$ cat config.mk
export PLATFORM = ihp-sg13g2
export DESIGN_NAME = keypad_scanner
export DESIGN_NICKNAME = d
export VERILOG_FILES = /design/src/rtl/calc_pkg.sv /design/src/rtl/sync_2ff.sv /design/src/rtl/keypad_scanner.sv
export SDC_FILE = /design/constraint.sdc
export NUM_CORES = 1
export LEC_CHECK = 0
export BUFFER_PORTS_ARGS = -buffer_cell sg13g2_buf_2
export CORE_UTILIZATION = 35
export CTS_CLUSTER_DIAMETER = 150
export DETAILED_ROUTE_END_ITERATION = 8
export PLACE_DENSITY_LB_ADDON = 0.12
export SYNTH_ARGS = -nofsm -noshare
export SYNTH_HDL_FRONTEND = slang
export SYNTH_SLANG_ARGS = --single-unit
export TNS_END_PERCENT = 1
$ cat constraint.sdc
create_clock -name clk -period 2.91 [get_ports clk]
set_input_delay 0.1455 -clock clk [delete_from_list [all_inputs] [get_ports clk]]
set_output_delay 0.1455 -clock clk [all_outputs]
set_load 0.02 [all_outputs]
$ cat src/rtl/calc_pkg.sv
// rtl/calc_pkg.sv - key codes, keypad map and scanner state shared by the calculator
package calc_pkg;

  localparam logic [3:0] KEY_EQUAL = 4'hA;
  localparam logic [3:0] KEY_AC    = 4'hB;
  localparam logic [3:0] KEY_PLUS  = 4'hC;
  localparam logic [3:0] KEY_MINUS = 4'hD;
  localparam logic [3:0] KEY_MULT  = 4'hE;
  localparam logic [3:0] KEY_DIV   = 4'hF;

  typedef enum logic [1:0] {
    SCAN,
    DEBOUNCE_PRESS,
    EMIT,
    WAIT_RELEASE
  } scan_state_t;

  function automatic logic [3:0] keymap(input logic [1:0] row, input logic [1:0] col);
    logic [3:0] k;
    k = 4'h0;
    case ({row, col})
      4'b00_00: k = 4'h1;
      4'b00_01: k = 4'h2;
      4'b00_10: k = 4'h3;
      4'b00_11: k = KEY_PLUS;
      4'b01_00: k = 4'h4;
      4'b01_01: k = 4'h5;
      4'b01_10: k = 4'h6;
      4'b01_11: k = KEY_MINUS;
      4'b10_00: k = 4'h7;
      4'b10_01: k = 4'h8;
      4'b10_10: k = 4'h9;
      4'b10_11: k = KEY_MULT;
      4'b11_00: k = KEY_AC;
      4'b11_01: k = 4'h0;
      4'b11_10: k = KEY_EQUAL;
      4'b11_11: k = KEY_DIV;
      default:  k = 4'h0;
    endcase
    return k;
  endfunction

endpackage

$ cat src/rtl/sync_2ff.sv
// rtl/sync_2ff.sv - two-flop synchronizer for asynchronous board inputs
module sync_2ff #(
  parameter int               WIDTH     = 1,
  parameter logic [WIDTH-1:0] RESET_VAL = '0
) (
  input  logic             clk,
  input  logic             rst,
  input  logic [WIDTH-1:0] d,
  output logic [WIDTH-1:0] q
);

  logic [WIDTH-1:0] meta;

  always_ff @(posedge clk) begin
    if (rst) begin
      meta <= RESET_VAL;
      q    <= RESET_VAL;
    end else begin
      meta <= d;
      q    <= meta;
    end
  end

endmodule

$ cat src/rtl/keypad_scanner.sv
// rtl/keypad_scanner.sv - 4x4 keypad column scanner with press/release debounce
module keypad_scanner
  import calc_pkg::*;
#(
  parameter int SCAN_DIV        = 16,
  parameter int DEBOUNCE_CYCLES = 50000
) (
  input  logic       clk,
  input  logic       rst,
  input  logic [3:0] row_n,
  output logic [3:0] col_n,
  output logic       kbEN,
  output logic [3:0] pressedkey
);

  localparam int SW = $clog2(SCAN_DIV + 1);
  localparam int DW = $clog2(DEBOUNCE_CYCLES + 1);
  localparam logic [SW-1:0] SCAN_LAST = SW'(SCAN_DIV - 1);
  localparam logic [DW-1:0] DEB_LAST  = DW'(DEBOUNCE_CYCLES - 1);

  logic [3:0]    rs;
  scan_state_t   state;
  logic [SW-1:0] scan_cnt;
  logic [DW-1:0] deb_cnt;
  logic [1:0]    col;
  logic [1:0]    row;
  logic [3:0]    pattern;
  logic          one_low;
  logic [1:0]    low_row;
  logic [1:0]    col_next;

  sync_2ff #(.WIDTH(4), .RESET_VAL(4'b1111)) u_row_sync (
    .clk (clk),
    .rst (rst),
    .d   (row_n),
    .q   (rs)
  );

  // Only a single low row is a usable key; several low rows are ambiguous.
  always_comb begin
    one_low = 1'b0;
    low_row = 2'd0;
    case (rs)
      4'b1110: begin one_low = 1'b1; low_row = 2'd0; end
      4'b1101: begin one_low = 1'b1; low_row = 2'd1; end
      4'b1011: begin one_low = 1'b1; low_row = 2'd2; end
      4'b0111: begin one_low = 1'b1; low_row = 2'd3; end
      default: begin one_low = 1'b0; low_row = 2'd0; end
    endcase
  end

  assign col_next = col + 2'd1;

  always_ff @(posedge clk) begin
    if (rst) begin
      state      <= SCAN;
      col        <= 2'd0;
      col_n      <= 4'b1110;
      scan_cnt   <= '0;
      deb_cnt    <= '0;
      row        <= 2'd0;
      pattern    <= 4'b1111;
      kbEN       <= 1'b0;
      pressedkey <= 4'h0;
    end else begin
      kbEN <= 1'b0;
      case (state)
        SCAN: begin
          if (scan_cnt == SCAN_LAST) begin
            scan_cnt <= '0;
            if (one_low) begin
              state   <= DEBOUNCE_PRESS;
              row     <= low_row;
              pattern <= rs;
              deb_cnt <= '0;
            end else begin
              col   <= col_next;
              col_n <= ~(4'b0001 << col_next);
            end
          end else begin
            scan_cnt <= scan_cnt + SW'(1);
          end
        end
        DEBOUNCE_PRESS: begin
          if (rs != pattern) begin
            state    <= SCAN;
            col      <= col_next;
            col_n    <= ~(4'b0001 << col_next);
            scan_cnt <= '0;
          end else if (deb_cnt == DEB_LAST) begin
            state      <= EMIT;
            kbEN       <= 1'b1;
            pressedkey <= keymap(row, col);
          end else begin
            deb_cnt <= deb_cnt + DW'(1);
          end
        end
        EMIT: begin
          state   <= WAIT_RELEASE;
          deb_cnt <= '0;
        end
        WAIT_RELEASE: begin
          // Column stays put, so keys in other columns are invisible here.
          if (rs != 4'b1111) begin
            deb_cnt <= '0;
          end else if (deb_cnt == DEB_LAST) begin
            state    <= SCAN;
            col      <= col_next;
            col_n    <= ~(4'b0001 << col_next);
            scan_cnt <= '0;
          end else begin
            deb_cnt <= deb_cnt + DW'(1);
          end
        end
        default: state <= SCAN;
      endcase
    end
  end

endmodule

# After elaboration in Yosys (flattened, before gate mapping)

Memory sizes are Yosys's and may differ from the RTL's. A register that Yosys moved wholly into a read port is not among the register bits.
Index checks and enable logic that the tools add are counted.

Register bits after elaboration: 44
ROM bits: 64
Input port bits: 6
Logic and storage cells: 80
Memories kept: 1

Add/subtract/negate cells: 3
Equality and inequality tests: 19
Shifts and indexed selects: 1
Multiplexer cells: 33
Bitwise operators: 3
Reduce and logical (&&, ||, !) cells: 10

Memories:

| memory          | words | width | rd ports | clocked after Yosys merged registers in | write ports | RTL line       | source |
|---|---|---|---|---|---|---|---|
| (no name shown) | 16    | 4     | 1        | 1                                       | 0           | calc_pkg.sv:21 | `case ({row, col})` |

Operators by type and width:

| operator              | count |
|---|---|
| $mux 16               | 5 |
| $pmux 16 s4           | 1 |
| $mux 2                | 11 |
| $mux 4                | 5 |
| $mux 5                | 4 |
| $add 16x1->16 const B | 1 |
| $eq 16x16->1 const B  | 1 |
| $pmux 5 s3            | 1 |
| $ne 2x2->1 const B    | 7 |
| $eq 4x4->1 const B    | 3 |
| $pmux 2 s3            | 2 |
| $pmux 4 s3            | 1 |
| $reduce_and 3->1      | 3 |
| $pmux 2 s4            | 1 |
| $reduce_and 6->1      | 1 |
| $add 5x1->5 const B   | 1 |
| $eq 5x4->1 const B    | 1 |
| $reduce_and 5->1      | 1 |
| $eq 2x2->1 const B    | 2 |
| $eq 4x3->1 const B    | 1 |
| $ne 4x4->1            | 1 |
| $ne 4x4->1 const B    | 1 |
| $not 4->4             | 1 |
| $reduce_and 4->1      | 1 |
| other kinds (10)      | 12 |

# Logic depth before layout (Yosys ltp)

Gate-level depths: netlist (run 1).

Depth after elaboration: 6
Depth in mapped cells: 8
Mapped depth without buffers: 6

# Modules after synthesis

Synthesis (run 1) repeated with hierarchy kept, for this count alone.

Cells, all modules: 287
Area, all modules: 4684.6 um2

Modules (own cells, without submodules):

| module         | times used | cells an instance | area each (um2) | seq. area each (um2) |
|---|---|---|---|---|
| keypad_scanner | 1          | 270               | 4212.8          | 1959.6 |
| sync_2ff       | 1          | 17                | 471.7           | 391.9 |

# Worst setup path after synthesis (run 1)

No wires, ideal clock.

Kind: register to register
Start: register u_row_sync.q[0]
End: register col_n[1]
Setup time: 0.119 ns
Arrival time: 1.163 ns
Data required time: 2.791 ns
Path slack: 1.628 ns
Cell stages (with the launch flop): 8
Clock period less this slack: 1.282 ns
Cells stage by stage: dfrbpq_1 > xor2_1 > nor4_2 > inv_1 > a221oi_1 > buf_4 > mux2_1 > or2_1

Longest elaborated chain between the ends: 5

Ends and longest elaborated chain:

| element                                  | RTL line              | source |
|---|---|---|
| start: declaration                       | sync_2ff.sv:9         | `output logic [WIDTH-1:0] q` |
| start signal: assignment                 | sync_2ff.sv:20        | `q <= meta;` |
| $eq 4x3->1 or $eq 4x4->1 (tied branches) | keypad_scanner.sv:43  | `case (rs)` |
| $reduce_or 4->1 (no line)                | -                     |  |
| $mux 1                                   | keypad_scanner.sv:43  |  |
| $ne 2x2->1 (no line)                     | -                     |  |
| $reduce_and 6->1 (no line) *             | -                     |  |
| end signal: assignment                   | keypad_scanner.sv:78  | `col_n <= ~(4'b0001 << col_next);` |
| end signal: assignment                   | keypad_scanner.sv:88  | `col_n <= ~(4'b0001 << col_next);` |
| end signal: assignment                   | keypad_scanner.sv:109 | `col_n <= ~(4'b0001 << col_next);` |
| end: declaration                         | keypad_scanner.sv:11  | `output logic [3:0] col_n,` |

Every way passes the cells marked *; elsewhere a longest branch is shown, timed or not.
A chain may end at the register's enable or synchronous reset.

# Final worst setup path (run 1)

Ends and elaborated chain as after synthesis.

==> metrics, run 1 <==
status finished clean; hold slack final 0.0676 ns; Cell Count, Final, Fillers Out 349; minimum clock period 1.76 ns; Combinational Power Share 0.030; sequential area share after synthesis 0.500; Setup Skew 0.00722 ns; internal power 1000 µW; IO Port Bufs 14; Most used DFF post-synth dfrbpq_1; total power 1.17 mW; aggregate global routing overflow 0; LEAKAGE 504 nW; RR Startpoint u_row_sync.q[0]; clock root cell buf_4; Via density 5.58; Area growth, synth to finish 11.1%; IO Pins 15; die area about 23,000 µm²; core area 13,100 µm²; detailed-route wire length 6910 µm; Avg Inst Size Synth about 17 µm²; cts bufs inserted 9; share of layout cells above drive strength 1 0.0860; VDD IR-drop max about 0.0019 V; drt drc 0; Post-CTS Resized 0; Die Span Y 151 µm; sequential fraction of design power 0.750; Setup Viol. Count Final 0; RSZ-0062 raised after global routing no; Worst Path Arrival 1.88 ns; Setup TNS 0 ns; CTS tree done; Yosys reg bits 48; H-Tree Depth 3; Synth Instances 282; clock edge transition at the registers on the reported setup and hold paths 0.05 ns; CP Max Fanout 8; Synth Cell Area 4710 µm²; number of global-route vias before repair just over 2k; Worst Path Required 3.04 ns; Max clock buf depth 2; max-fanout violation count 0; Inst Count DP 340; Min-Delay Path Class in2reg; Fmax achieved 0.569 GHz; Chip Width 151 µm; Final ANT Viol Nets 0; Tap Count 0; Critical Path End Type flip-flop; switching power between 150 and 200 µW; MaxCap Viol Count 0; via count 1,947; initial antenna violation count 0; crit path from u_row_sync.q[0]; starting density of the core 0.359; Clock power frac 0.220; largest net degree at the start of global routing 9; final hold vios 0; crit share post-route 0.604; FP Rows 30; first-pass GRT wire length 11,700 µm; Max-slew headroom 0.752; Final #Nets 357; hold depth 2; WL/cell 19.8 µm; CP startpoint kind flip-flop; Worst Reg-to-Reg Cells 6; Switching Share 0.147; CTS Hold Bufs 0; Tightest Pin Transition 0.621 ns; drt first pass iters 4; Pwr Density between 200 and 250 nW/µm²; HP Start row_n[0]; DRT iter0 DRCs 68; gr usage total 0.0456; max-slew violation count 0; YS warnings 1; diodes inserted 0; CP Class reg2reg; Clk Latency, worst-skew pair between 0.2 and 0.25 ns; DP Wirelength between 5000 and 6000 µm; Layout fillers 851; post-CTS setup buffers 0; Cell variety after synth 32; total clock sinks 48; GP Congestion 0.455
## kinds of logic after synthesis
logic type      count (synthesis)  share of synthesized area
xor+xnor                       14                     0.0432
simple gates                  134                      0.261
compound gates                 53                      0.118
mux                             9                     0.0347
other cells                     1                    0.00154
buf+inv                        23                     0.0424
flops                          48                      0.500
## placed cells by master (no fill, tap or decap), types with 13 or more instances in the layout
cell / netlist / routed
tiehi: 1 / 48
o21ai_1: 18 / 18
nand2_1: 23 / 23
or2_1: 21 / 21
dfrbpq_1: 48 / 48
nor2_1: 22 / 22
nor3_1: 13 / 13
buf_2: 1 / 14
inv_1: 13 / 13
a21oi_1: 18 / 18
## synthesized netlist by cell type (5+ instances only)
master | count | share of area
nand2b_1 | 8 | 0.015
a21o_1 | 8 | 0.022
and2_1 | 9 | 0.017
nand4_1 | 9 | 0.021
xnor2_1 | 7 | 0.022
nand3_1 | 8 | 0.015
nor2b_1 | 6 | 0.012
xor2_1 | 7 | 0.022
nor2_1 | 22 | 0.034
a21oi_1 | 18 | 0.035
dfrbpq_1 | 48 | 0.50
inv_1 | 13 | 0.015
o21ai_1 | 18 | 0.035
a221oi_1 | 5 | 0.015
or2_1 | 21 | 0.040
mux2_1 | 9 | 0.035
nand2_1 | 23 | 0.035
nor3_1 | 13 | 0.025
## final cells by class
class                      instances  area, µm²  area share
sequential                        48       2350       0.450
multi-input combinational        210       2150       0.411
tie                               48        348      0.0666
timing repair buffer              21        178      0.0340
clock buffer                       9        131      0.0250
inverter                          13       70.8      0.0135
## worst max-delay path, cell delays in order (launching register included)
cell and delay [ns]:
dfrbpq_1 0.24, xor2_1 0.13, nor4_2 0.25, inv_1 0.12
a221oi_1 0.53, mux2_1 0.27, or2_1 0.10
## flip-flops by register name (all words and copies together), names as in the netlist
name             count
state                2
pressedkey           4
u_row_sync.q         4
deb_cnt             16
col                  2
pattern              4
u_row_sync.meta      4
kbEN                 1
row                  2
col_n                4
scan_cnt             5
## final timing paths
| kind | end | slack, ns |
|---|---|---|
| min | u_row_sync.meta[0] | 0.07 |
| max reg2reg | col_n[1] | 1.15 |
| max | col_n[1] | 1.15 |
| min reg2reg | u_row_sync.q[1] | 0.28 |
## stage by stage
stage	cell area (µm²)	worst slack (ns)	util
floorplan	5050	1.63	-
CTS	5230	1.13	0.398
global placement	5100	1.21	0.389
global route	5230	0.972	0.398
detailed placement	5100	1.14	0.389
finish	5230	1.15	0.398
## per-layer routing
metal	track usage	vias up	routed length, µm
Metal1	-	1092	-
Metal2	0.112	839	3870
Metal3	0.0741	16	3010
Metal4	0	0	27
Metal5	0	-	0
## power by group through the flow
stage                     Combinational, mW  Sequential, mW  Clock, mW
after global routing                 0.0417           0.878      0.293
after floorplan                      0.0292           0.889          0
after detailed placement             0.0354           0.890          0
after CTS                            0.0354           0.878      0.272
final                                0.0357           0.879      0.258
after global placement               0.0353           0.890          0
No activity file was read; power rests on OpenSTA's default activity.
==> run 2: changes to the inputs <==
==> constraint.sdc (replaced) <==
create_clock -name clk -period 1.6 [get_ports clk]
set_input_delay 0.08 -clock clk [delete_from_list [all_inputs] [get_ports clk]]
set_output_delay 0.08 -clock clk [all_outputs]
set_load 0.02 [all_outputs]
==> metrics, run 2 (same netlist as run 1, synthesis figures left out) <==
total clock sinks 48 (unchanged); CTS tree done; Switching Share 0.148 (+0.00111); leading cell types in the layout, fill and taps excluded dfrbpq_1 (48), tiehi (48), nand2_1 (23), buf_1 (23), nor2_1 (22); RR Startpoint u_row_sync.q[3]; Layout fillers 846 (-0.59%); cts bufs inserted 9 (unchanged); Slowest-stage cell, CP nor3_1; Tap Count 0 (unchanged); Max-slew headroom 0.827 (+0.0745); DR WL Metal4 60 µm (+120%); gr usage total 0.0476 (+0.00196); MaxCap Viol Count 0 (unchanged); WL Metal3 3170 µm (+5.5%); drt drc 0 (unchanged); diodes inserted 0 (unchanged); Via density 5.34 (-4.4%); Largest register FFs 16 (unchanged); die area 22,800 µm² (unchanged); biggest regs deb_cnt: 16 flops, scan_cnt: 5 flops; Worst Path Arrival 1.57 ns (-0.31 ns); Max clock buf depth 2 (unchanged); Final Util 0.415 (+0.0170); DRT iter0 DRCs 108 (+59%); core area 13,100 µm² (unchanged); total power 2.15 mW (+83%); clock edge transition at the registers on the reported setup and hold paths 0.05 ns (about the same); initial antenna violation count 0 (unchanged); crit path from u_row_sync.q[3]; RSZ-0062 raised after global routing no; final hold vios 0 (unchanged); Pwr Density 394 nW/µm² (+76%); aggregate global routing overflow 0 (unchanged); Setup Viol. Count Final 0 (unchanged); dpl cell area 5200 µm² (+2.0%); Clock power frac 0.219 (about the same); first-pass GRT wire length 12,200 µm (+4.6%); Min-Delay Path Class in2reg; Setup Skew 0.00734 ns (+0.000119 ns); switching power 317 µW (+85%); number of global-route vias before repair 2,100 (+3.0%); clock root cell buf_4; Tightest Pin Transition 0.435 ns (-0.187 ns); largest register by flop count deb_cnt; Final ANT Viol Nets 0 (unchanged); post-route design area 5450 µm² (+4.3%); Combinational Power Share 0.038 (+0.008); Worst path max stage delay 0.28 ns (-0.25 ns); drt first pass iters 4 (unchanged); Cell Count, Final, Fillers Out 373 (+6.9%); FP Rows 30 (unchanged); status finished clean; CP Class reg2reg; Setup TNS 0 ns (unchanged); Metal2 WL 3940 µm (+1.8%); max-fanout violation count 0 (unchanged); HP Start rst; worst path cell trace xor2_1 -> nor4_2 -> buf_1 -> a21oi_2 -> nor3_1 -> a21o_1 -> a21o_1; Clk Latency, worst-skew pair 0.23 ns (about the same); Chip Width 151 µm (unchanged); starting density of the core 0.359 (unchanged); max-slew violation count 0 (unchanged); WL/cell 19.2 µm (-2.8%); Top Layer Used Metal4; CP startpoint kind flip-flop; IO Port Bufs 14 (unchanged); IO Pins 15 (unchanged); Area growth, synth to finish 15.8%; CP Max Fanout 7 (-1); VDD IR-drop max 0.00430 V (+130%); Fmax achieved 0.687 GHz (+21%); internal power 1.83 mW (+83%); H-Tree Depth 3 (unchanged); Final #Nets 381 (+6.7%); crit share post-route 0.910 (+0.306); Worst Path Required 1.72 ns (-1.32 ns); minimum clock period 1.46 ns (-0.303 ns); LEAKAGE 492 nW (-2.5%); detailed-route wire length 7170 µm (+3.9%); cell mode on critical path a21o_1; Inst Count DP 354 (+4.1%); GP Congestion 0.455 (unchanged); sequential fraction of design power 0.743 (-0.007); Critical Path End Type flip-flop; via count 1,990 (+2.2%); largest net degree at the start of global routing 9 (unchanged); DP Wirelength 5390 µm (+3.3%); Die Span Y 151 µm (unchanged); share of layout cells above drive strength 1 0.0912 (+0.00519)
==> run 2: cell types whose count changed in the layout (fill, tap and decap cells not counted), sizes merged <==
cell         change
buf             +20
dlygate4sd3      +4
==> run 2: repair_timing <==
action                                  CTS  global route
setup buffers                             3             3
pin swaps                                 1             2
endpoints found under the setup margin    2             8
hold buffers                              2             2
resized for setup                         0             1
endpoints found under the hold margin     2             2
==> run 2: path summary, 6_finish.rpt <==
path / end / slack [ns] / depth (start not counted)
min reg2reg: scan_cnt[4] / 0.28 / 2
min: state[0] / 0.03 / 2
max reg2reg: scan_cnt[3] / 0.14 / 7
max: scan_cnt[3] / 0.14 / 7
==> run 2: per-layer routing <==
| metal | vias to the layer above | track usage |
|---|---|---|
| Metal3 | 26 | 0.0787 |
| Metal4 | 0 | 0 |
| Metal1 | 1147 | - |
| Metal5 | - | 0 |
| Metal2 | 817 | 0.116 |
==> run 2: worst max-delay path, delay by kind of cell (launching register included) <==
| family | cells | cell delay [ns] |
|---|---|---|
| buffers and inverters | 1 | 0.15 |
| AO/OA/AOI/OAI | 3 | 0.39 |
| XOR/XNOR | 1 | 0.13 |
| AND/OR/NAND/NOR | 2 | 0.44 |
| flip-flops | 1 | 0.24 |
==> run 2: power groups by stage <==
| stage | sequential (mW) | clock, mW | combinational, mW |
|---|---|---|---|
| CTS | 1.59 | 0.495 | 0.0756 |
| global route | 1.59 | 0.535 | 0.0946 |
| detailed placement | 1.62 | 0 | 0.0727 |
| finish | 1.60 | 0.469 | 0.0824 |
| floorplan | 1.62 | 0 | 0.0531 |
| global placement | 1.62 | 0 | 0.0734 |
==> run 2: metrics by stage <==
stage | worst slack [ns] | hold WS (ns)
6_report | 0.144 | 0.0348
5_1_grt | 0.0136 | 0.0277
4_1_cts | 0.0553 | 0.00108
3_5_place_dp | -0.00110 | 0.246
3_3_place_gp | 0.0505 | 0.246
2_1_floorplan | 0.318 | 0.185
==> run 2: area by class of cell <==
| type | instances | area (µm²) | share of cell area |
|---|---|---|---|
| Sequential cell | 48 | 2350 | 0.431 |
| Multi-Input combinational cell | 210 | 2150 | 0.394 |
| Timing Repair Buffer | 45 | 401 | 0.0736 |
| Tie cell | 48 | 348 | 0.0639 |
| Clock buffer | 9 | 131 | 0.0240 |
| Inverter | 13 | 70.8 | 0.0130 |
==> run 3: changes to the inputs <==
--- a/config.mk
+++ b/config.mk
@@ -10,6 +10,7 @@
 export CTS_CLUSTER_DIAMETER = 150
 export DETAILED_ROUTE_END_ITERATION = 8
 export PLACE_DENSITY_LB_ADDON = 0.12
+export SETUP_SLACK_MARGIN = 0.5
 export SYNTH_ARGS = -nofsm -noshare
 export SYNTH_HDL_FRONTEND = slang
 export SYNTH_SLANG_ARGS = --single-unit
==> metrics, run 3 (same netlist as run 1, synthesis figures left out) <==
r2r setup slk 0.18 ns (+0.04 ns); Worst Path Arrival 1.52 ns (-0.05 ns); Via density 5.38 (+0.75%); Fmax achieved 0.706 GHz (+2.8%); gr usage total 0.0497 (+0.00218); crit share post-route 0.885 (-0.0250); Largest register FFs 16 (unchanged); clock root cell buf_4; via count 2,107 (+5.9%); largest net degree at the start of global routing 9 (unchanged); GP Congestion 0.454 (-0.15%); diodes inserted 0 (unchanged); biggest regs deb_cnt: 16 flops, scan_cnt: 5 flops; WL Metal3 3300 µm (+4.1%); DRT iter0 DRCs 97 (-10%); IO Port Bufs 14 (unchanged); core area 13,100 µm² (unchanged); HP Start rst; clock edge transition at the registers on the reported setup and hold paths 0.05 ns (about the same); Tap Count 0 (unchanged); Die Span Y 151 µm (unchanged); MaxCap Viol Count 0 (unchanged); Setup TNS 0 ns (unchanged); Combinational Power Share 0.039 (about the same); first-pass GRT wire length 13,000 µm (+6.3%); max-slew violation count 0 (unchanged); number of global-route vias before repair 2,177 (+3.7%); leading cell types in the layout, fill and taps excluded tiehi (48), dfrbpq_1 (41), buf_1 (41); Setup Viol. Count Final 0 (unchanged); total power 2.15 mW (+0.17%); Tightest Pin Transition 0.363 ns (-0.0714 ns); largest register by flop count deb_cnt; RR Startpoint deb_cnt[0]; switching power 320 µW (+0.78%); RSZ-0062 raised after global routing yes; cts bufs inserted 9 (unchanged); most common cell after layout, fill and taps aside tiehi; Clk Latency, worst-skew pair 0.23 ns (about the same); Final ANT Viol Nets 0 (unchanged); Cell Count, Final, Fillers Out 392 (+5.1%); share of layout cells above drive strength 1 0.120 (+0.0287); LEAKAGE 483 nW (-1.9%); Max-slew headroom 0.855 (+0.0285); WL/cell 19.5 µm (+1.6%); CTS tree done; Pwr Density 382 nW/µm² (-3.1%); Place WS -0.0142 ns (-0.0131 ns); Setup Skew 0.00935 ns (+0.00201 ns); detailed-route wire length 7660 µm (+6.7%); Clock power frac 0.219 (about the same); drt drc 0 (unchanged); IO Pins 15 (unchanged); Area growth, synth to finish 19.7%; DP Wirelength 5490 µm (+1.9%); Critical Path End Type flip-flop; Switching Share 0.149 (+0.000899); aggregate global routing overflow 0 (unchanged); hold slack final 0.0406 ns (+0.00571 ns); Min-Delay Path Class in2reg; Chip Width 151 µm (unchanged); H-Tree Depth 3 (unchanged); Layout fillers 833 (-1.5%); FP Rows 30 (unchanged); minimum clock period 1.42 ns (-0.0400 ns); max-fanout violation count 0 (unchanged); CP startpoint kind flip-flop; initial antenna violation count 0 (unchanged); die area 22,800 µm² (unchanged); drt first pass iters 4 (unchanged); Metal2 WL 4160 µm (+5.6%); sequential fraction of design power 0.743 (about the same); crit path from deb_cnt[0]; CP Max Fanout 7 (unchanged); total clock sinks 48 (unchanged); Inst Count DP 354 (unchanged); internal power 1.83 mW (about the same); final hold vios 0 (unchanged); Max clock buf depth 2 (unchanged); VDD IR-drop max 0.00566 V (+32%); status finished clean; worst setup margin 0.184 ns (+0.0400 ns); Worst Path Required 1.70 ns (-0.02 ns); starting density of the core 0.359 (unchanged); DR WL Metal4 173 µm (+190%); Top Layer Used Metal5; CP Class reg2reg; Final #Nets 400 (+5.0%)
## run 3: cell type report
type,instances,area [µm²],area share
sequential,48,2360,0.420
timing repair buffer,64,541,0.0959
clock buffer,9,131,0.0232
multi-input combinational,210,2180,0.387
inverter,13,70.8,0.0126
tie,48,348,0.0618
## run 3: power groups by stage
stage / Combinational (mW) / Sequential (mW) / Clock (mW)
CTS: 0.0764 / 1.60 / 0.498
finish: 0.0833 / 1.60 / 0.471
global placement: 0.0732 / 1.62 / 0
global route: 0.0958 / 1.60 / 0.541
detailed placement: 0.0731 / 1.62 / 0
floorplan: 0.0531 / 1.62 / 0
## run 3: through the flow
stage | area [µm²] | utilization
2_1_floorplan | 5050 | -
3_3_place_gp | 5200 | 0.396
3_5_place_dp | 5200 | 0.396
4_1_cts | 5520 | 0.421
5_1_grt | 5640 | 0.430
6_report | 5640 | 0.430
## run 3: worst max-delay path, stage by stage, from the launching register on
cell      delay, ns
dfrbpq_1       0.25
and4_1         0.27
and4_1         0.23
nand2_1        0.08
a221oi_1       0.11
buf_1          0.17
nand4_1        0.14
o21ai_1        0.05
## run 3: what timing repair did
| item | 4_1_cts | 5_1_grt |
|---|---|---|
| cloned | 0 | 0 |
| setup endpoints to repair | 40 | 40 |
| setup buffers | 21 | 4 |
| pin swaps | 8 | 4 |
| gates resized for setup | 9 | 4 |
| hold endpoints to repair | 0 | 4 |
| hold buffers | 0 | 4 |
## run 3: per-layer routing
layer | global-route usage | up-vias
Metal4 | 0.00223 | 2
Metal3 | 0.0801 | 29
Metal1 | - | 1181
Metal5 | 0 | -
Metal2 | 0.121 | 895
## run 3: final timing paths
kind / to / depth (start not counted)
setup / recovery: deb_cnt[10] / 7
hold / removal: state[0] / 2
setup reg to reg: deb_cnt[10] / 7
hold reg to reg: scan_cnt[4] / 2
